**config.mk**
```make
export PLATFORM = ihp-sg13g2
export DESIGN_NAME = wb_uart_rx
export DESIGN_NICKNAME = d
export VERILOG_FILES = /design/src/rtl/wb_uart_pkg.sv /design/src/rtl/uart_rx_fifo.sv /design/src/rtl/wb_uart_rx.sv
export SDC_FILE = /design/constraint.sdc
export NUM_CORES = 1
export LEC_CHECK = 0
export ABC_AREA = 0
export BUFFER_PORTS_ARGS = -buffer_cell sg13g2_buf_4
export CAP_MARGIN = 20
export CORE_MARGIN = 20
export CORE_UTILIZATION = 53
export CTS_CLUSTER_DIAMETER = 50
export CTS_CLUSTER_SIZE = 4
export DETAILED_ROUTE_END_ITERATION = 7
export PLACE_DENSITY = 0.74
export REMOVE_ABC_BUFFERS = 1
export SYNTH_ARGS = -nofsm -noshare
export SYNTH_HDL_FRONTEND = slang
export SYNTH_SLANG_ARGS = --single-unit
export TNS_END_PERCENT = 100
```
**constraint.sdc**
```tcl
create_clock -name wb_clk_i -period 2.06 [get_ports wb_clk_i]
set_clock_uncertainty 0.1 [all_clocks]
set_input_delay 0.412 -clock wb_clk_i [delete_from_list [all_inputs] [get_ports wb_clk_i]]
set_output_delay 0.412 -clock wb_clk_i [all_outputs]
set_load 0.05 [all_outputs]
```
**src/rtl/wb_uart_pkg.sv**
```systemverilog
// Shared definitions for the Wishbone UART receiver: register map, STATUS bit positions, FSM states.
// WB_UART_RX_PARITY_EN adds the PARITY state and the parity_odd STATUS bit.
package wb_uart_pkg;

  localparam logic [1:0] UART_REG_DATA   = 2'd0;
  localparam logic [1:0] UART_REG_STATUS = 2'd1;
  localparam logic [1:0] UART_REG_DIV    = 2'd2;

  localparam int STAT_NOT_EMPTY  = 0;
  localparam int STAT_FULL       = 1;
  localparam int STAT_OVERRUN    = 2;
  localparam int STAT_FRAME_ERR  = 3;
  localparam int STAT_PARITY_ERR = 4;
`ifdef WB_UART_RX_PARITY_EN
  localparam int STAT_PARITY_ODD = 5;
`endif
  localparam int STAT_LEVEL_LSB  = 8;

`ifdef WB_UART_RX_PARITY_EN
  typedef enum logic [2:0] {
    ST_IDLE, ST_START, ST_DATA, ST_PARITY, ST_STOP, ST_BREAK
  } rx_state_t;
`else
  typedef enum logic [2:0] {
    ST_IDLE, ST_START, ST_DATA, ST_STOP, ST_BREAK
  } rx_state_t;
`endif

endpackage

```
**src/rtl/uart_rx_fifo.sv**
```systemverilog
// Synchronous RX byte FIFO. Pop while empty is a no-op; push while full succeeds only
// when a pop frees a slot in the same cycle, otherwise the byte is dropped.
module uart_rx_fifo #(
  parameter int DEPTH_LOG2 = 4,
  parameter int WIDTH      = 8
) (
  input  logic                  clk,
  input  logic                  rst,
  input  logic                  push,
  input  logic [WIDTH-1:0]      push_data,
  input  logic                  pop,
  output logic [WIDTH-1:0]      head,
  output logic                  full,
  output logic                  empty,
  output logic [DEPTH_LOG2:0]   level
);

  localparam int DEPTH = 1 << DEPTH_LOG2;

  logic [WIDTH-1:0]      mem [DEPTH];
  logic [DEPTH_LOG2-1:0] wr_ptr;
  logic [DEPTH_LOG2-1:0] rd_ptr;
  logic [DEPTH_LOG2:0]   count;
  logic                  do_push;
  logic                  do_pop;

  assign empty   = (count == '0);
  // count only reaches 2^N when full, so its top bit is the full flag
  assign full    = count[DEPTH_LOG2];
  assign level   = count;
  assign head    = mem[rd_ptr];
  assign do_pop  = pop & ~empty;
  assign do_push = push & (~full | do_pop);

  always_ff @(posedge clk) begin
    if (do_push) begin
      mem[wr_ptr] <= push_data;
    end
  end

  always_ff @(posedge clk) begin
    if (rst) begin
      wr_ptr <= '0;
      rd_ptr <= '0;
      count  <= '0;
    end else begin
      if (do_push) begin
        wr_ptr <= wr_ptr + DEPTH_LOG2'(1);
      end
      if (do_pop) begin
        rd_ptr <= rd_ptr + DEPTH_LOG2'(1);
      end
      case ({do_push, do_pop})
        2'b10:   count <= count + (DEPTH_LOG2 + 1)'(1);
        2'b01:   count <= count - (DEPTH_LOG2 + 1)'(1);
        default: count <= count;
      endcase
    end
  end

endmodule

```
**src/rtl/wb_uart_rx.sv**
```systemverilog
// Wishbone-classic UART receiver: 2-flop synchronizer, 16x oversampled 8N1 deframer, RX FIFO.
// Define WB_UART_RX_PARITY_EN to receive a parity bit (STATUS bit4 parity_err, bit5 parity_odd).
module wb_uart_rx #(
  parameter int FIFO_DEPTH_LOG2 = 4,
  parameter int DEFAULT_DIVISOR = 13,
  parameter int DIV_WIDTH       = 16
) (
  input  logic        wb_clk_i,
  input  logic        wb_rst_i,
  input  logic [1:0]  wb_adr_i,
  input  logic [31:0] wb_dat_i,
  input  logic [3:0]  wb_sel_i,
  input  logic        wb_we_i,
  input  logic        wb_cyc_i,
  input  logic        wb_stb_i,
  output logic [31:0] wb_dat_o,
  output logic        wb_ack_o,
  input  logic        uart_rx,
  output logic        rx_irq_o
);

  import wb_uart_pkg::*;

  logic                   rx_meta;
  logic                   rx_s;
  logic [DIV_WIDTH-1:0]   div_q;
  logic [DIV_WIDTH-1:0]   div_eff;
  logic [DIV_WIDTH-1:0]   cnt_q;
  logic                   tick;
  logic                   start_enter;

  rx_state_t              state_q;
  logic [3:0]             phase_q;
  logic [2:0]             bit_cnt_q;
  logic [7:0]             shreg_q;
  logic                   push_q;
  logic                   frame_set_q;

  logic                   overrun_q;
  logic                   frame_err_q;
  logic                   parity_err_q;
  logic                   overrun_set;

  logic                   ack_q;
  logic [31:0]            dat_q;
  logic                   req;
  logic                   stat_wr;
  logic                   div_wr;
  logic                   fifo_pop;
  logic [31:0]            rd_data;
  logic [31:0]            status_word;

  logic [7:0]             fifo_head;
  logic                   fifo_full;
  logic                   fifo_empty;
  logic [FIFO_DEPTH_LOG2:0] fifo_level;

  logic                   unused_bits;
  assign unused_bits = &{1'b0, wb_sel_i, wb_dat_i};

  always_ff @(posedge wb_clk_i) begin
    if (wb_rst_i) begin
      rx_meta <= 1'b1;
      rx_s    <= 1'b1;
    end else begin
      rx_meta <= uart_rx;
      rx_s    <= rx_meta;
    end
  end

  // Oversampling tick; restarting on START entry aligns samples to the falling start edge
  assign div_eff     = (div_q == '0) ? DIV_WIDTH'(1) : div_q;
  assign tick        = (cnt_q == '0);
  assign start_enter = (state_q == ST_IDLE) && !rx_s;

  always_ff @(posedge wb_clk_i) begin
    if (wb_rst_i) begin
      cnt_q <= '0;
    end else if (start_enter || tick) begin
      cnt_q <= div_eff - DIV_WIDTH'(1);
    end else begin
      cnt_q <= cnt_q - DIV_WIDTH'(1);
    end
  end

`ifdef WB_UART_RX_PARITY_EN
  logic parity_odd_q;
  logic parity_set_q;
`endif

  always_ff @(posedge wb_clk_i) begin
    if (wb_rst_i) begin
      state_q     <= ST_IDLE;
      phase_q     <= '0;
      bit_cnt_q   <= '0;
      shreg_q     <= '0;
      push_q      <= 1'b0;
      frame_set_q <= 1'b0;
`ifdef WB_UART_RX_PARITY_EN
      parity_set_q <= 1'b0;
`endif
    end else begin
      push_q      <= 1'b0;
      frame_set_q <= 1'b0;
`ifdef WB_UART_RX_PARITY_EN
      parity_set_q <= 1'b0;
`endif
      case (state_q)
        ST_IDLE: begin
          if (!rx_s) begin
            state_q <= ST_START;
            phase_q <= '0;
          end
        end
        ST_START: begin
          if (tick) begin
            if (phase_q == 4'd7) begin
              phase_q <= '0;
              if (!rx_s) begin
                state_q   <= ST_DATA;
                bit_cnt_q <= '0;
              end else begin
                state_q <= ST_IDLE;
              end
            end else begin
              phase_q <= phase_q + 4'd1;
            end
          end
        end
        ST_DATA: begin
          if (tick) begin
            phase_q <= phase_q + 4'd1;
            if (phase_q == 4'd15) begin
              shreg_q   <= {rx_s, shreg_q[7:1]};
              bit_cnt_q <= bit_cnt_q + 3'd1;
              if (bit_cnt_q == 3'd7) begin
`ifdef WB_UART_RX_PARITY_EN
                state_q <= ST_PARITY;
`else
                state_q <= ST_STOP;
`endif
              end
            end
          end
        end
`ifdef WB_UART_RX_PARITY_EN
        ST_PARITY: begin
          if (tick) begin
            phase_q <= phase_q + 4'd1;
            if (phase_q == 4'd15) begin
              parity_set_q <= (rx_s != (^shreg_q ^ parity_odd_q));
              state_q      <= ST_STOP;
            end
          end
        end
`endif
        ST_STOP: begin
          if (tick) begin
            phase_q <= phase_q + 4'd1;
            if (phase_q == 4'd15) begin
              if (rx_s) begin
                push_q  <= 1'b1;
                state_q <= ST_IDLE;
              end else begin
                frame_set_q <= 1'b1;
                state_q     <= ST_BREAK;
              end
            end
          end
        end
        ST_BREAK: begin
          if (rx_s) begin
            state_q <= ST_IDLE;
          end
        end
        default: state_q <= ST_IDLE;
      endcase
    end
  end

  uart_rx_fifo #(
    .DEPTH_LOG2 (FIFO_DEPTH_LOG2),
    .WIDTH      (8)
  ) u_fifo (
    .clk       (wb_clk_i),
    .rst       (wb_rst_i),
    .push      (push_q),
    .push_data (shreg_q),
    .pop       (fifo_pop),
    .head      (fifo_head),
    .full      (fifo_full),
    .empty     (fifo_empty),
    .level     (fifo_level)
  );

  // Handshake: ack rises the cycle after cyc&stb is seen with ack low, for one cycle only;
  // read data and every register side effect are committed on that same edge.
  assign req      = wb_cyc_i & wb_stb_i & ~ack_q;
  assign stat_wr  = req & wb_we_i & (wb_adr_i == UART_REG_STATUS);
  assign div_wr   = req & wb_we_i & (wb_adr_i == UART_REG_DIV);
  assign fifo_pop = req & ~wb_we_i & (wb_adr_i == UART_REG_DATA);

  assign overrun_set = push_q & fifo_full & ~fifo_pop;

  always_ff @(posedge wb_clk_i) begin
    if (wb_rst_i) begin
      overrun_q   <= 1'b0;
      frame_err_q <= 1'b0;
    end else begin
      overrun_q   <= overrun_set | (overrun_q & ~(stat_wr & wb_dat_i[STAT_OVERRUN]));
      frame_err_q <= frame_set_q | (frame_err_q & ~(stat_wr & wb_dat_i[STAT_FRAME_ERR]));
    end
  end

`ifdef WB_UART_RX_PARITY_EN
  always_ff @(posedge wb_clk_i) begin
    if (wb_rst_i) begin
      parity_err_q <= 1'b0;
      parity_odd_q <= 1'b0;
    end else begin
      parity_err_q <= parity_set_q | (parity_err_q & ~(stat_wr & wb_dat_i[STAT_PARITY_ERR]));
      if (stat_wr) begin
        parity_odd_q <= wb_dat_i[STAT_PARITY_ODD];
      end
    end
  end
`else
  assign parity_err_q = 1'b0;
`endif

  always_comb begin
    status_word                 = '0;
    status_word[STAT_NOT_EMPTY]  = ~fifo_empty;
    status_word[STAT_FULL]       = fifo_full;
    status_word[STAT_OVERRUN]    = overrun_q;
    status_word[STAT_FRAME_ERR]  = frame_err_q;
    status_word[STAT_PARITY_ERR] = parity_err_q;
`ifdef WB_UART_RX_PARITY_EN
    status_word[STAT_PARITY_ODD] = parity_odd_q;
`endif
    status_word[STAT_LEVEL_LSB +: FIFO_DEPTH_LOG2 + 1] = fifo_level;
  end

  always_comb begin
    rd_data = '0;
    case (wb_adr_i)
      UART_REG_DATA:   rd_data[7:0] = fifo_empty ? 8'h00 : fifo_head;
      UART_REG_STATUS: rd_data = status_word;
      UART_REG_DIV:    rd_data[DIV_WIDTH-1:0] = div_q;
      default:         rd_data = '0;
    endcase
  end

  always_ff @(posedge wb_clk_i) begin
    if (wb_rst_i) begin
      ack_q <= 1'b0;
      dat_q <= '0;
      div_q <= DIV_WIDTH'(DEFAULT_DIVISOR);
    end else begin
      ack_q <= req;
      dat_q <= (req && !wb_we_i) ? rd_data : '0;
      if (div_wr) begin
        div_q <= wb_dat_i[DIV_WIDTH-1:0];
      end
    end
  end

  assign wb_ack_o = ack_q;
  assign wb_dat_o = dat_q;
  assign rx_irq_o = ~fifo_empty | overrun_q | frame_err_q | parity_err_q;

endmodule

```
# After elaboration in Yosys (flattened, before gate mapping)
# Memories as Yosys holds them, arrays and structs flattened. A register that Yosys moved wholly into a read port is not among the register bits.
# Index checks and enable logic that the tools add are counted.
# totals
elab_cells	134
ff_bits	86
n_memories	1
in_bits	44
mem_bits_rw	128
# classes
n_bitwise	31
reduce_logical	20
add_sub_neg	8
mux	35
eq_ne	22
# memory_table
memory	words	word_bits	read_ports	rd_ports_with_merged_regs	write_ports	line	source
u_fifo.mem	16	8	1	1	1	uart_rx_fifo.sv:20	logic [WIDTH-1:0] mem [DEPTH];
# ops
cell	count
3-bit 2-to-1 mux	15
16-bit logical NOT	2
16-bit 2-to-1 mux	2
16-bit by 1-bit subtractor with 16-bit output, second input constant	2
4-bit 2-to-1 mux	6
8-bit case mux with 3 select lines	1
2-bit != test, second input constant	10
8-bit case mux with 2 select lines	1
1-bit AND	15
3-bit case mux with 5 select lines	1
4-bit by 1-bit adder with 4-bit output, second input constant	3
4-bit case mux with 3 select lines	1
1-bit inverter	11
5-bit case mux with 2 select lines	1
9-bit AND reduction	1
8-bit 2-to-1 mux	1
3-bit by 2-bit equality test with 1-bit output, second input constant	2
3-bit equality test, second input constant	2
3-bit case mux with 2 select lines	1
6-bit AND reduction	1
5-bit by 1-bit adder with 5-bit output, second input constant	1
5-bit logical NOT	1
1-bit OR	5
5-bit by 1-bit subtractor with 5-bit output, second input constant	1
other kinds (20)	29

# Depth between registers and ports, before layout
# Gate-level depths: netlist of the first run.
# logic_depth
word_depth	9
depth_mapped	9
ltp_nobuf	6

# Modules after synthesis
# A second synthesis of the first run with hierarchy kept.
# unflattened
cells_unflattened	955
area_unflattened_um2	19806.6
# by_module_without_submodules
module	n_inst	area_each_um2	cells_per_inst
uart_rx_fifo	1	12448.0	480
wb_uart_rx	1	7358.6	475

# Worst setup path after synthesis of the first run
# No wires, ideal clock.
# synth_path
path_kind	input port to flip-flop
startpoint	input port wb_adr_i[1]
endpoint	memory u_fifo.mem[6][7]
setup_ns	0.123
arrival_ns	1.585
cell_stages	9
required_time_ns	1.837
n_path_buf	4
setup_slack_ns	0.252
cell_sequence	buf_1 or4_1 buf_4 a21oi_2 buf_8 nand3b_1 nor2_1 buf_8 mux2_2
# synth_via
elab_chain_cells	7
# synth_lines
item	line	source
start: declaration	wb_uart_rx.sv:10	input logic [1:0] wb_adr_i,
2-bit logical NOT	wb_uart_rx.sv:201	assign fifo_pop = req & ~wb_we_i & (wb_adr_i == UART_REG_DATA);
1-bit AND	wb_uart_rx.sv:201	
1-bit AND	uart_rx_fifo.sv:32	assign do_pop = pop & ~empty;
1-bit OR	uart_rx_fifo.sv:33	assign do_push = push & (~full | do_pop);
1-bit AND	uart_rx_fifo.sv:33	
1-bit 2-to-1 mux	uart_rx_fifo.sv:36	if (do_push) begin
1-bit 2-to-1 mux (not written as such)	uart_rx_fifo.sv:37	mem[wr_ptr] <= push_data;
end: declaration	uart_rx_fifo.sv:20	
# Every way passes these cells.

# Worst setup path in the final report of the first run
# layout_path
startpoint	register cnt_q[11]
endpoint	register shreg_q[6]
# layout_via
elab_chain_cells	2
# layout_lines
item	line	source
start: declaration	wb_uart_rx.sv:28	logic [DIV_WIDTH-1:0] cnt_q;
start signal: assignment	wb_uart_rx.sv:80	cnt_q <= div_eff - DIV_WIDTH'(1);
start signal: assignment	wb_uart_rx.sv:82	cnt_q <= cnt_q - DIV_WIDTH'(1);
16-bit logical NOT	wb_uart_rx.sv:73	assign tick = (cnt_q == '0);
3-bit AND reduction (no source line)	--	
end signal: assignment	wb_uart_rx.sv:134	shreg_q <= {rx_s, shreg_q[7:1]};
end: declaration	wb_uart_rx.sv:35	logic [7:0] shreg_q;
# Every way passes these cells.
# A chain may end at the register's enable or synchronous reset.

==> metrics, run 1 <==
final hold viol count 0; clk root buf buf_8; Tcrit/Tclk final 0.862; most common cell in the netlist dfrbpq_1; CP Data Arrival Time 1.88 ns; Switching Share 0.176; first-pass GRT wire length 51.7 mm; clock slew at reported path FFs 0.02 ns; Yosys top cell area share 0.552; hold_buf cts 0; GRT Total Usage 0.0815; Netlist Area Pre-Place 19400 um2; ANT cells 0; Comb pwr share 0.077; via count 7115; Setup crit end kind flop; most used flip-flop cell after synthesis dfrbpq_1; die height 231 um; P&R area growth vs syn 24.7%; Vias/cell 5.89; final wirelength 32.5 mm; Internal 10.5 mW; CTS tree done; Yosys reg bits 218; postcts setup bufs 0; well tap count 0; grt ovf 0; Critical Path RT 2.17 ns; placed inst area 21400 um2; routed wl Metal4 573 um; Syn Area/Cell 21.8 um2; Cell variety after synth 38; vias in the first global route 7575; P_leak 881 nW; NetSw 2.25 mW; sequential power share 0.468; class of the worst hold path input pin to flop; pins over their fanout limit 0; DR pass1 iterations 4; power per cell area 530 nW/um2; Final Max Slew Viols 0; crit start category flop; Fin Setup TNS 0 ns; maximum number of pins on one net before global-route repair 9; Slew @ Worst Pin 0.410 ns; Worst Path Max Fanout 8; Largest stage delay, worst path 0.30 ns; average wire per standard cell 26.9 um; post-route cell area 24200 um2; Final nets 1251; GP Congestion 0.535; routed wl Metal3 14.3 mm; port buffer count 41; total CTS buffers 64; maximum clock frequency 563 MHz; antenna-violating nets left 0; largest area contributor in the netlist dfrbpq_1; initial antenna violation count 0; Worst VDD drop 0.00776 V; critical path's slowest cell nor3_1; clock latency at the later pin of the worst-skew pair 0.33 ns; CORE AREA 35300 um2; cell count after synthesis 889; Clock Path Buffers 3; register area share after synthesis 0.552; top cells by count, synth 218 x dfrbpq_1, 143 x mux2_1, 74 x buf_1, 62 x nand2_1, 58 x nor2_1; IO Count 78; chip width 231 um; proportion of layout cells with a drive suffix above 1 0.122; leading post-synthesis cells by cell area dfrbpq_1 55%, mux2_1 13%, mux4_1 7.9%, buf_1 2.8%, nand2_1 2.3%; Hold Slack 0.164 ns; Yosys warning count 1; worst-path cell chain nor3_1, and2_1, nand4_1, nor3_1, buf_2, mux2_1, and2_1; Slew headroom 0.836; max-cap check violation count 0; Metal2 WL 17.5 mm; Starting Density 0.549; Detail Placement HPWL 23.8 mm; clock power share 0.455; DR iter-0 viols 463; Final setup violation count 0; # DRC 0; Cell Rows 49; post-CTS sizing 0; crit path kind flop to flop; clock sinks 218; Period minus WS final 1.78 ns; die area 53400 um2; H-tree Lvls 3; RSZ-0062 raised after global routing false; outcome finished, final reports clean
-- layout by cell type, fill, tap and decap left out, drive strengths merged, types with 22 or more instances in the layout --
cell,count
a21oi,50
o21ai,22
dfrbpq,218
nor2,60
buf,184
nor3,24
tiehi,218
mux4,40
nand2,62
mux2,151
-- state kept, by name (all words and copies together), names as in the netlist, named ones only --
signal,count
bit_cnt_q,3
cnt_q,16
div_q,16
frame_err_q,1
frame_set_q,1
overrun_q,1
phase_q,4
push_q,1
rx_meta,1
rx_s,1
shreg_q,8
state_q,3
u_fifo.level,5
u_fifo.mem,128
u_fifo.rd_ptr,4
u_fifo.wr_ptr,4
wb_ack_o,1
wb_dat_o,16
-- stage by stage --
step | setup slack [ns] | instances | power (mW) | util
detailed placement | 0.175 | 1141 | 7.00 | 0.606
CTS | 0.300 | 1207 | 12.8 | 0.684
floorplan | 0.00663 | 1022 | 6.76 | -
global placement | 0.170 | 1141 | 6.98 | 0.606
global route | 0.141 | 1207 | 13.1 | 0.684
finish | 0.285 | 1207 | 12.8 | 0.684
-- worst paths after layout --
check	start	end	slack, ns	cells after the start
max reg2reg	cnt_q[11]$_SDFF_PP0_	shreg_q[6]$_SDFFE_PP0P_	0.28	7
max	cnt_q[11]$_SDFF_PP0_	shreg_q[6]$_SDFFE_PP0P_	0.28	7
min reg2reg	frame_set_q$_SDFF_PP0_	frame_err_q$_SDFF_PP0_	0.18	2
min	wb_rst_i	cnt_q[4]$_SDFF_PP0_	0.16	2
-- worst max-delay path: cells and delay by family (launching register included) --
| kind | cells | cell delay [ns] |
|---|---|---|
| buffers and inverters | 1 | 0.21 |
| muxes | 1 | 0.19 |
| and+or+nand+nor | 5 | 0.98 |
| DFF | 1 | 0.18 |
-- power groups by stage --
stage,clock network (mW),registers [mW],logic [mW]
2_1_floorplan,0,6.02,0.738
3_3_place_gp,0,6.03,0.946
3_5_place_dp,0,6.03,0.966
4_1_cts,5.85,5.99,0.971
5_1_grt,6.04,6.00,1.10
6_report,5.82,5.99,0.985
-- final cells by class --
| class | instances | area, um2 |
|---|---|---|
| clock buffer | 65 | 2750 |
| clock inverter | 1 | 7.26 |
| fill | 1519 | 11100 |
| inverter | 14 | 76.2 |
| multi-input combinational | 556 | 7730 |
| sequential | 218 | 10700 |
| tie | 234 | 1700 |
| timing repair buffer | 119 | 1210 |
-- layer usage --
| layer | vias to the layer above | global-route usage | part of all wire |
|---|---|---|---|
| Metal1 | 3756 | - | - |
| Metal2 | 3246 | 0.203 | 0.54 |
| Metal3 | 111 | 0.130 | 0.44 |
| Metal4 | 2 | 0.000812 | 0.018 |
| Metal5 | - | 0 | 0.00043 |
-- cells by family after synthesis --
logic type | after synthesis | share of synthesized area
DFF | 218 | 0.552
other | 2 | 0.000750
buffers and inverters | 113 | 0.0485
muxes | 191 | 0.221
AOI/OAI and AO/OA | 92 | 0.0464
and+or+nand+nor | 258 | 0.121
xor gates and xnor gates | 15 | 0.0112
(Power assumes the default switching activity.)
==> run 2: changes to the inputs <==
--- a/config.mk
+++ b/config.mk
@@ -17,5 +17,6 @@
 export REMOVE_ABC_BUFFERS = 1
 export SYNTH_ARGS = -nofsm -noshare
 export SYNTH_HDL_FRONTEND = slang
+export SYNTH_HIERARCHICAL = 1
 export SYNTH_SLANG_ARGS = --single-unit
 export TNS_END_PERCENT = 100
==> metrics, run 2 <==
total CTS buffers 64; top cells by count, synth 218 x dfrbpq_1, 135 x mux2_1, 91 x nand2_1, 67 x buf_1, 64 x nor2_1; Yosys warning count 4; maximum clock frequency 536 MHz; Critical Path RT 1.55 ns; CORE AREA 36500 um2; die height 233 um; via count 7529; Place WS 0.0330 ns; Setup crit end kind output pin; Final Max Slew Viols 0; power per cell area 511 nW/um2; die area 54400 um2; clk root buf buf_8; Yosys top cell area share 0.539; NetSw 2.15 mW; CP Data Arrival Time 1.35 ns; worst hold stages 3; port buffer count 41; post-CTS sizing 0; proportion of layout cells with a drive suffix above 1 0.113; DR iter-0 viols 370; Cell variety after synth 38; maximum number of pins on one net before global-route repair 9; clock latency at the later pin of the worst-skew pair 0.33 ns; clock sinks 218; worst-path cell chain or4_1, nand2b_1, inv_1, nand2_1, buf_4; RSZ-0062 raised after global routing false; ANT cells 0; Hold Slack 0.161 ns; CTS tree done; Tot Pwr 12.6 mW; hold_buf cts 0; Fin Setup TNS 0 ns; Cell Rows 50; Starting Density 0.543; fill count 1577; register area 10700 um2; GP Congestion 0.499; Final nets 1312; grt ovf 0; first-pass GRT wire length 54.9 mm; Multi-input gate area 7890 um2; DR pass1 iterations 4; Worst Path Max Fanout 8; critical path's slowest cell or4_1; cell count after synthesis 955; largest area contributor in the netlist dfrbpq_1; IO Count 78; CP Buf/Inv Count 2; crit path kind flop to output pin; final hold viol count 0; H-tree Lvls 3; class of the worst hold path input pin to flop; Post-Place Cells 1202; Final setup violation count 0; Switching Share 0.171; final wirelength 35.2 mm; post-route cell area 24600 um2; crit start category flop; register area share after synthesis 0.539; Slew headroom 0.815; chip width 233 um; well tap count 0; P_leak 937 nW; Period minus WS final 1.87 ns; leading post-synthesis cells by cell area dfrbpq_1 54%, mux2_1 12%, mux4_1 6.2%, nand2_1 3.3%, a21oi_1 2.9%; Largest register FFs 128; Util after Layout 0.675; Crit path max-delay family simple AND/OR/NAND/NOR gates; Top reg by flops u_fifo/mem; outcome finished, final reports clean; pins over their fanout limit 0; clock power share 0.463; final worst setup slack 0.193 ns; max-cap check violation count 0; Clock Path Buffers 3; Internal 10.4 mW; Vias/cell 5.93; Netlist Area Pre-Place 19800 um2; postcts setup bufs 0; GRT Total Usage 0.0858; average wire per standard cell 27.8 um; final std cells w/o fill 1269; Detail Placement HPWL 25.3 mm; vias in the first global route 7952; Slew @ Worst Pin 0.465 ns; Worst VDD drop 0.00814 V; Yosys reg bits 218; most common cell in the netlist dfrbpq_1; commonest non-fill, non-tap cells in the layout 218 x dfrbpq_1, 218 x tiehi, 135 x mux2_1, 91 x nand2_1, 64 x nor2_1; R2R depth 8; most used flip-flop cell after synthesis dfrbpq_1; initial antenna violation count 0; clock slew at reported path FFs 0.02 ns; WP depth 5; Largest stage delay, worst path 0.28 ns; P&R area growth vs syn 24.3%; antenna-violating nets left 0; Tcrit/Tclk final 0.906; placed inst area 21900 um2; Comb pwr share 0.062; sequential power share 0.474; Syn Area/Cell 20.7 um2; # DRC 0
[run 2: cell types whose count changed after synthesis, sizes merged, moves of 5 or more]
cell,previous run,this run
a21oi,50,64
a221oi,3,8
a22oi,14,31
and2,16,11
buf,99,105
inv,14,19
mux2,151,136
mux4,40,32
nand2,62,92
nor2b,8,14
nor3,24,19
[run 2: final cells by class]
cell class              instances  share of cell area
repair buffers                121              0.0601
clock buffers                  65               0.112
clock inverters                 2            0.000442
multi-input cells             610               0.321
tie cells                     234              0.0690
inverters                      19             0.00420
flip-flops and latches        218               0.434
[run 2: power groups by stage]
stage	combinational, mW	sequential [mW]	clock, mW
floorplan	0.565	5.99	0
global placement	0.747	6.01	0
finish	0.784	5.97	5.83
global route	0.863	5.98	6.05
detailed placement	0.756	6.01	0
CTS	0.762	5.97	5.86
[run 2: cell families (layout without fill, tap and decap cells)]
kind of cell / after synthesis / count (layout) / share of synthesized area
AOI/OAI and AO/OA: 135 / 135 / 0.0683
other: 3 / 234 / 0.00110
xor gates and xnor gates: 18 / 18 / 0.0132
muxes: 168 / 168 / 0.186
and+or+nand+nor: 289 / 289 / 0.131
buffers and inverters: 124 / 207 / 0.0613
DFF: 218 / 218 / 0.539
[run 2: worst paths after layout]
path	endpoint	slack, ns	startpoint
worst max-delay path	rx_irq_o	0.19	u_fifo/level[1]$_SDFFE_PP0P_
worst max register to register	u_fifo/mem[15][5]$_DFFE_PP_	0.33	wb_ack_o$_SDFF_PP0_
worst min register to register	rx_s$_SDFF_PP1_	0.18	rx_meta$_SDFF_PP1_
worst min-delay path	div_q[4]$_SDFFE_PP0P_	0.16	wb_dat_i[4]
[run 2: per-layer routing]
layer / vias up / routed length [um] / global-route usage / share of wire
Metal1: 3960 / - / - / -
Metal2: 3455 / 18500 / 0.209 / 0.52
Metal3: 114 / 16000 / 0.141 / 0.46
Metal4: 0 / 704 / 0.000964 / 0.020
Metal5: - / 0 / 0 / 0
[run 2: tightest hold or removal path, stage by stage]
cell and delay, ns:
buf_4 0.06, nand2_1 0.03, a21oi_1 0.05
==> run 3: changes to the inputs <==
--- a/config.mk
+++ b/config.mk
@@ -5,7 +5,7 @@
 export SDC_FILE = /design/constraint.sdc
 export NUM_CORES = 1
 export LEC_CHECK = 0
-export ABC_AREA = 0
+export ABC_AREA = 1
 export BUFFER_PORTS_ARGS = -buffer_cell sg13g2_buf_4
 export CAP_MARGIN = 20
 export CORE_MARGIN = 20
@@ -13,7 +13,7 @@
 export CTS_CLUSTER_DIAMETER = 50
 export CTS_CLUSTER_SIZE = 4
 export DETAILED_ROUTE_END_ITERATION = 7
-export PLACE_DENSITY = 0.74
+export PLACE_DENSITY = 0.79
 export REMOVE_ABC_BUFFERS = 1
 export SYNTH_ARGS = -nofsm -noshare
 export SYNTH_HDL_FRONTEND = slang
==> constraint.sdc (replaced) <==
create_clock -name wb_clk_i -period 2.06 [get_ports wb_clk_i]
set_clock_uncertainty 0.1 [all_clocks]
set_input_delay 0.206 -clock wb_clk_i [delete_from_list [all_inputs] [get_ports wb_clk_i]]
set_output_delay 0.206 -clock wb_clk_i [all_outputs]
set_load 0.05 [all_outputs]
==> metrics, run 3 <==
register area share after synthesis 0.553; most frequent CP cell nand2_2; die area 53300 um2; CP Buf/Inv Count 3; Top reg by flops u_fifo/mem; # DRC 0; vias in the first global route 9125; outcome finished, violations left; IO Count 78; worst hold start wb_we_i; Post-Place Cells 1551; via count 9498; Critical Path RT 2.15 ns; crit path kind flop to flop; max-cap check violation count 0; clock latency at the later pin of the worst-skew pair 0.33 ns; worst hold stages 4; Syn Area/Cell 15.5 um2; final wirelength 39.6 mm; Worst VDD drop 0.0234 V; cell count after synthesis 1250; P&R area growth vs syn 29.8%; R2R depth 15; final worst setup slack -0.0585 ns; Detail Placement HPWL 27.6 mm; r2r startpoint state_q[2]$_SDFFE_PP0P_; power per cell area 519 nW/um2; Largest register FFs 128; commonest non-fill, non-tap cell in the layout o21ai_1; CTS tree done; pins over their fanout limit 0; port buffer count 41; Yosys warning count 4; Crit path max-delay family simple AND/OR/NAND/NOR gates; clock slew at reported path FFs 0.02 ns; top cells by count, synth 226 x o21ai_1, 218 x dfrbpq_1, 212 x nand2_1, 131 x inv_1, 111 x a21oi_1; leading post-synthesis cells by cell area dfrbpq_1 55%, o21ai_1 11%, nand2_1 8.0%, a21oi_1 5.2%, inv_1 3.7%; die height 231 um; R2R Setup Slk -0.06 ns; final hold viol count 0; grt ovf 0; H-tree Lvls 3; average wire per standard cell 23.7 um; GP Congestion 0.498; Cell Rows 49; most used flip-flop cell after synthesis dfrbpq_1; antenna-violating nets left 0; most common cell in the netlist o21ai_1; worst-path cell chain inv_4, nand2_2, nor2_2, nand2_2, nand2_2, buf_8, nand2_2, o21ai_1, nand4_1, buf_2, nor3_2, nand4_1, nor3_2, nand4_1, a21oi_1; clock sinks 218; Yosys reg bits 218; Hold Slack 0.0702 ns; RSZ-0062 raised after global routing true; largest area contributor in the netlist dfrbpq_1; crit start category flop; CP Data Arrival Time 2.21 ns; Starting Density 0.547; Worst Path Max Fanout 6; initial antenna violation count 0; maximum clock frequency 472 MHz; first-pass GRT wire length 60.6 mm; critical path's slowest cell dfrbpq_2; Util after Layout 0.710; class of the worst hold path input pin to flop; total CTS buffers 65; Tcrit/Tclk final 1.03; Cell variety after synth 33; clk root buf buf_8; Netlist Area Pre-Place 19300 um2; well tap count 0; DR pass1 iterations 5; ANT cells 0; worst hold endpoint wb_dat_o[15]$_SDFF_PP0_; DR iter-0 viols 551; Yosys top cell area share 0.553; maximum number of pins on one net before global-route repair 9; Largest stage delay, worst path 0.20 ns; chip width 231 um; P_leak 830 nW; GRT Total Usage 0.0955; Final setup violation count 7; Slew headroom 0.814; CORE AREA 35300 um2; failing checks setup timing; Final nets 1713; final std cells w/o fill 1671; proportion of layout cells with a drive suffix above 1 0.113; Vias/cell 5.68; Clock Path Buffers 3; Final Max Slew Viols 0; commonest non-fill, non-tap cells in the layout 226 x o21ai_1, 218 x tiehi, 216 x dfrbpq_1, 209 x nand2_1, 131 x inv_1; Period minus WS final 2.12 ns; Slew @ Worst Pin 0.467 ns; reg-to-reg critical path endpoint cnt_q[14]$_SDFF_PP0_; Setup crit end kind flop
==> run 3: changes by cell type in the layout (fill, tap and decap cells not counted), moves of 20 or more <==
cell           delta
nand2_2          +28
inv_1           +110
nand3_1          +51
dlygate4sd3_1    +20
buf_1            +72
mux2_1          -135
nand2_1         +118
a21oi_1          +48
mux4_1           -32
o21ai_1         +200
==> run 3: worst register-to-register path, stage delays in order, from the launching register on <==
cell	delay [ns]
dfrbpq_2	0.20
inv_4	0.04
nand2_2	0.07
nor2_2	0.11
nand2_2	0.11
nand2_2	0.11
buf_8	0.10
nand2_2	0.04
o21ai_1	0.07
nand4_1	0.20
buf_2	0.13
nor3_2	0.10
nand4_1	0.19
nor3_2	0.17
nand4_1	0.15
a21oi_1	0.10
==> run 3: cells by family (layout without fill, tap and decap cells) <==
logic type,count (synthesis),count (layout),synth area share
compound gates,362,362,0.174
xor+xnor,3,3,0.00225
buf+inv,220,410,0.0794
flops,218,218,0.553
other cells,3,234,0.00113
simple gates,444,444,0.191
==> run 3: area by class of cell <==
| type | count | area (um2) |
|---|---|---|
| sequential | 218 | 10700 |
| fill | 1525 | 10200 |
| multi-input combinational | 809 | 7100 |
| clock buffer | 65 | 2750 |
| timing repair buffer | 203 | 2030 |
| tie | 234 | 1700 |
| inverter | 138 | 775 |
| clock inverter | 4 | 25.4 |
==> run 3: what timing repair did <==
action                     in CTS  in global routing
gates resized for setup         1                 15
hold endpoints to repair       19                  0
setup endpoints to repair       4                 18
hold buffers                   20                  0
setup buffers                  15                 17
pin swaps                       7                 12
==> run 3: how the worst max path moves through the flow <==
| stage | start | to | slack [ns] | depth (start not counted) |
|---|---|---|---|---|
| final | state_q[2]$_SDFFE_PP0P_ | cnt_q[14]$_SDFF_PP0_ | -0.06 | 15 |
| after global routing | state_q[2]$_SDFFE_PP0P_ | cnt_q[14]$_SDFF_PP0_ | -0.16 | 16 |
| after CTS | state_q[2]$_SDFFE_PP0P_ | cnt_q[5]$_SDFF_PP0_ | 0.002 | 21 |
| after detailed placement | state_q[2]$_SDFFE_PP0P_ | cnt_q[14]$_SDFF_PP0_ | 0.004 | 14 |
| after global placement | state_q[2]$_SDFFE_PP0P_ | cnt_q[14]$_SDFF_PP0_ | 0.11 | 13 |
| after floorplan | flop | wb_dat_o[0]$_SDFF_PP0_ | -0.47 | 10 |
==> run 3: stage by stage <==
| step | setup WS [ns] | instance area [um2] | setup TNS [ns] | total power, mW |
|---|---|---|---|---|
| after global placement | 0.112 | 21700 | 0 | 6.85 |
| after global routing | -0.164 | 25100 | -1.01 | 13.3 |
| final | -0.0585 | 25100 | -0.246 | 13.0 |
| after CTS | 0.00186 | 24900 | 0 | 12.8 |
| after floorplan | -0.472 | 20200 | -3.36 | 6.68 |
| after detailed placement | 0.00436 | 21700 | 0 | 6.89 |
==> run 3: layer usage <==
| layer | vias up | routed length (um) | GRT usage |
|---|---|---|---|
| Metal1 | 4892 | - | - |
| Metal5 | - | 46 | 0 |
| Metal4 | 2 | 2200 | 0.00228 |
| Metal3 | 350 | 16500 | 0.146 |
| Metal2 | 4254 | 20800 | 0.244 |
==> run 3: where the power goes <==
part           switching [mW]  internal [mW]  total [mW]
Sequential             0.0639           5.94        6.00
Clock                    1.61           4.23        5.85
Combinational           0.704          0.450        1.15
Total                    2.38           10.6        13.0
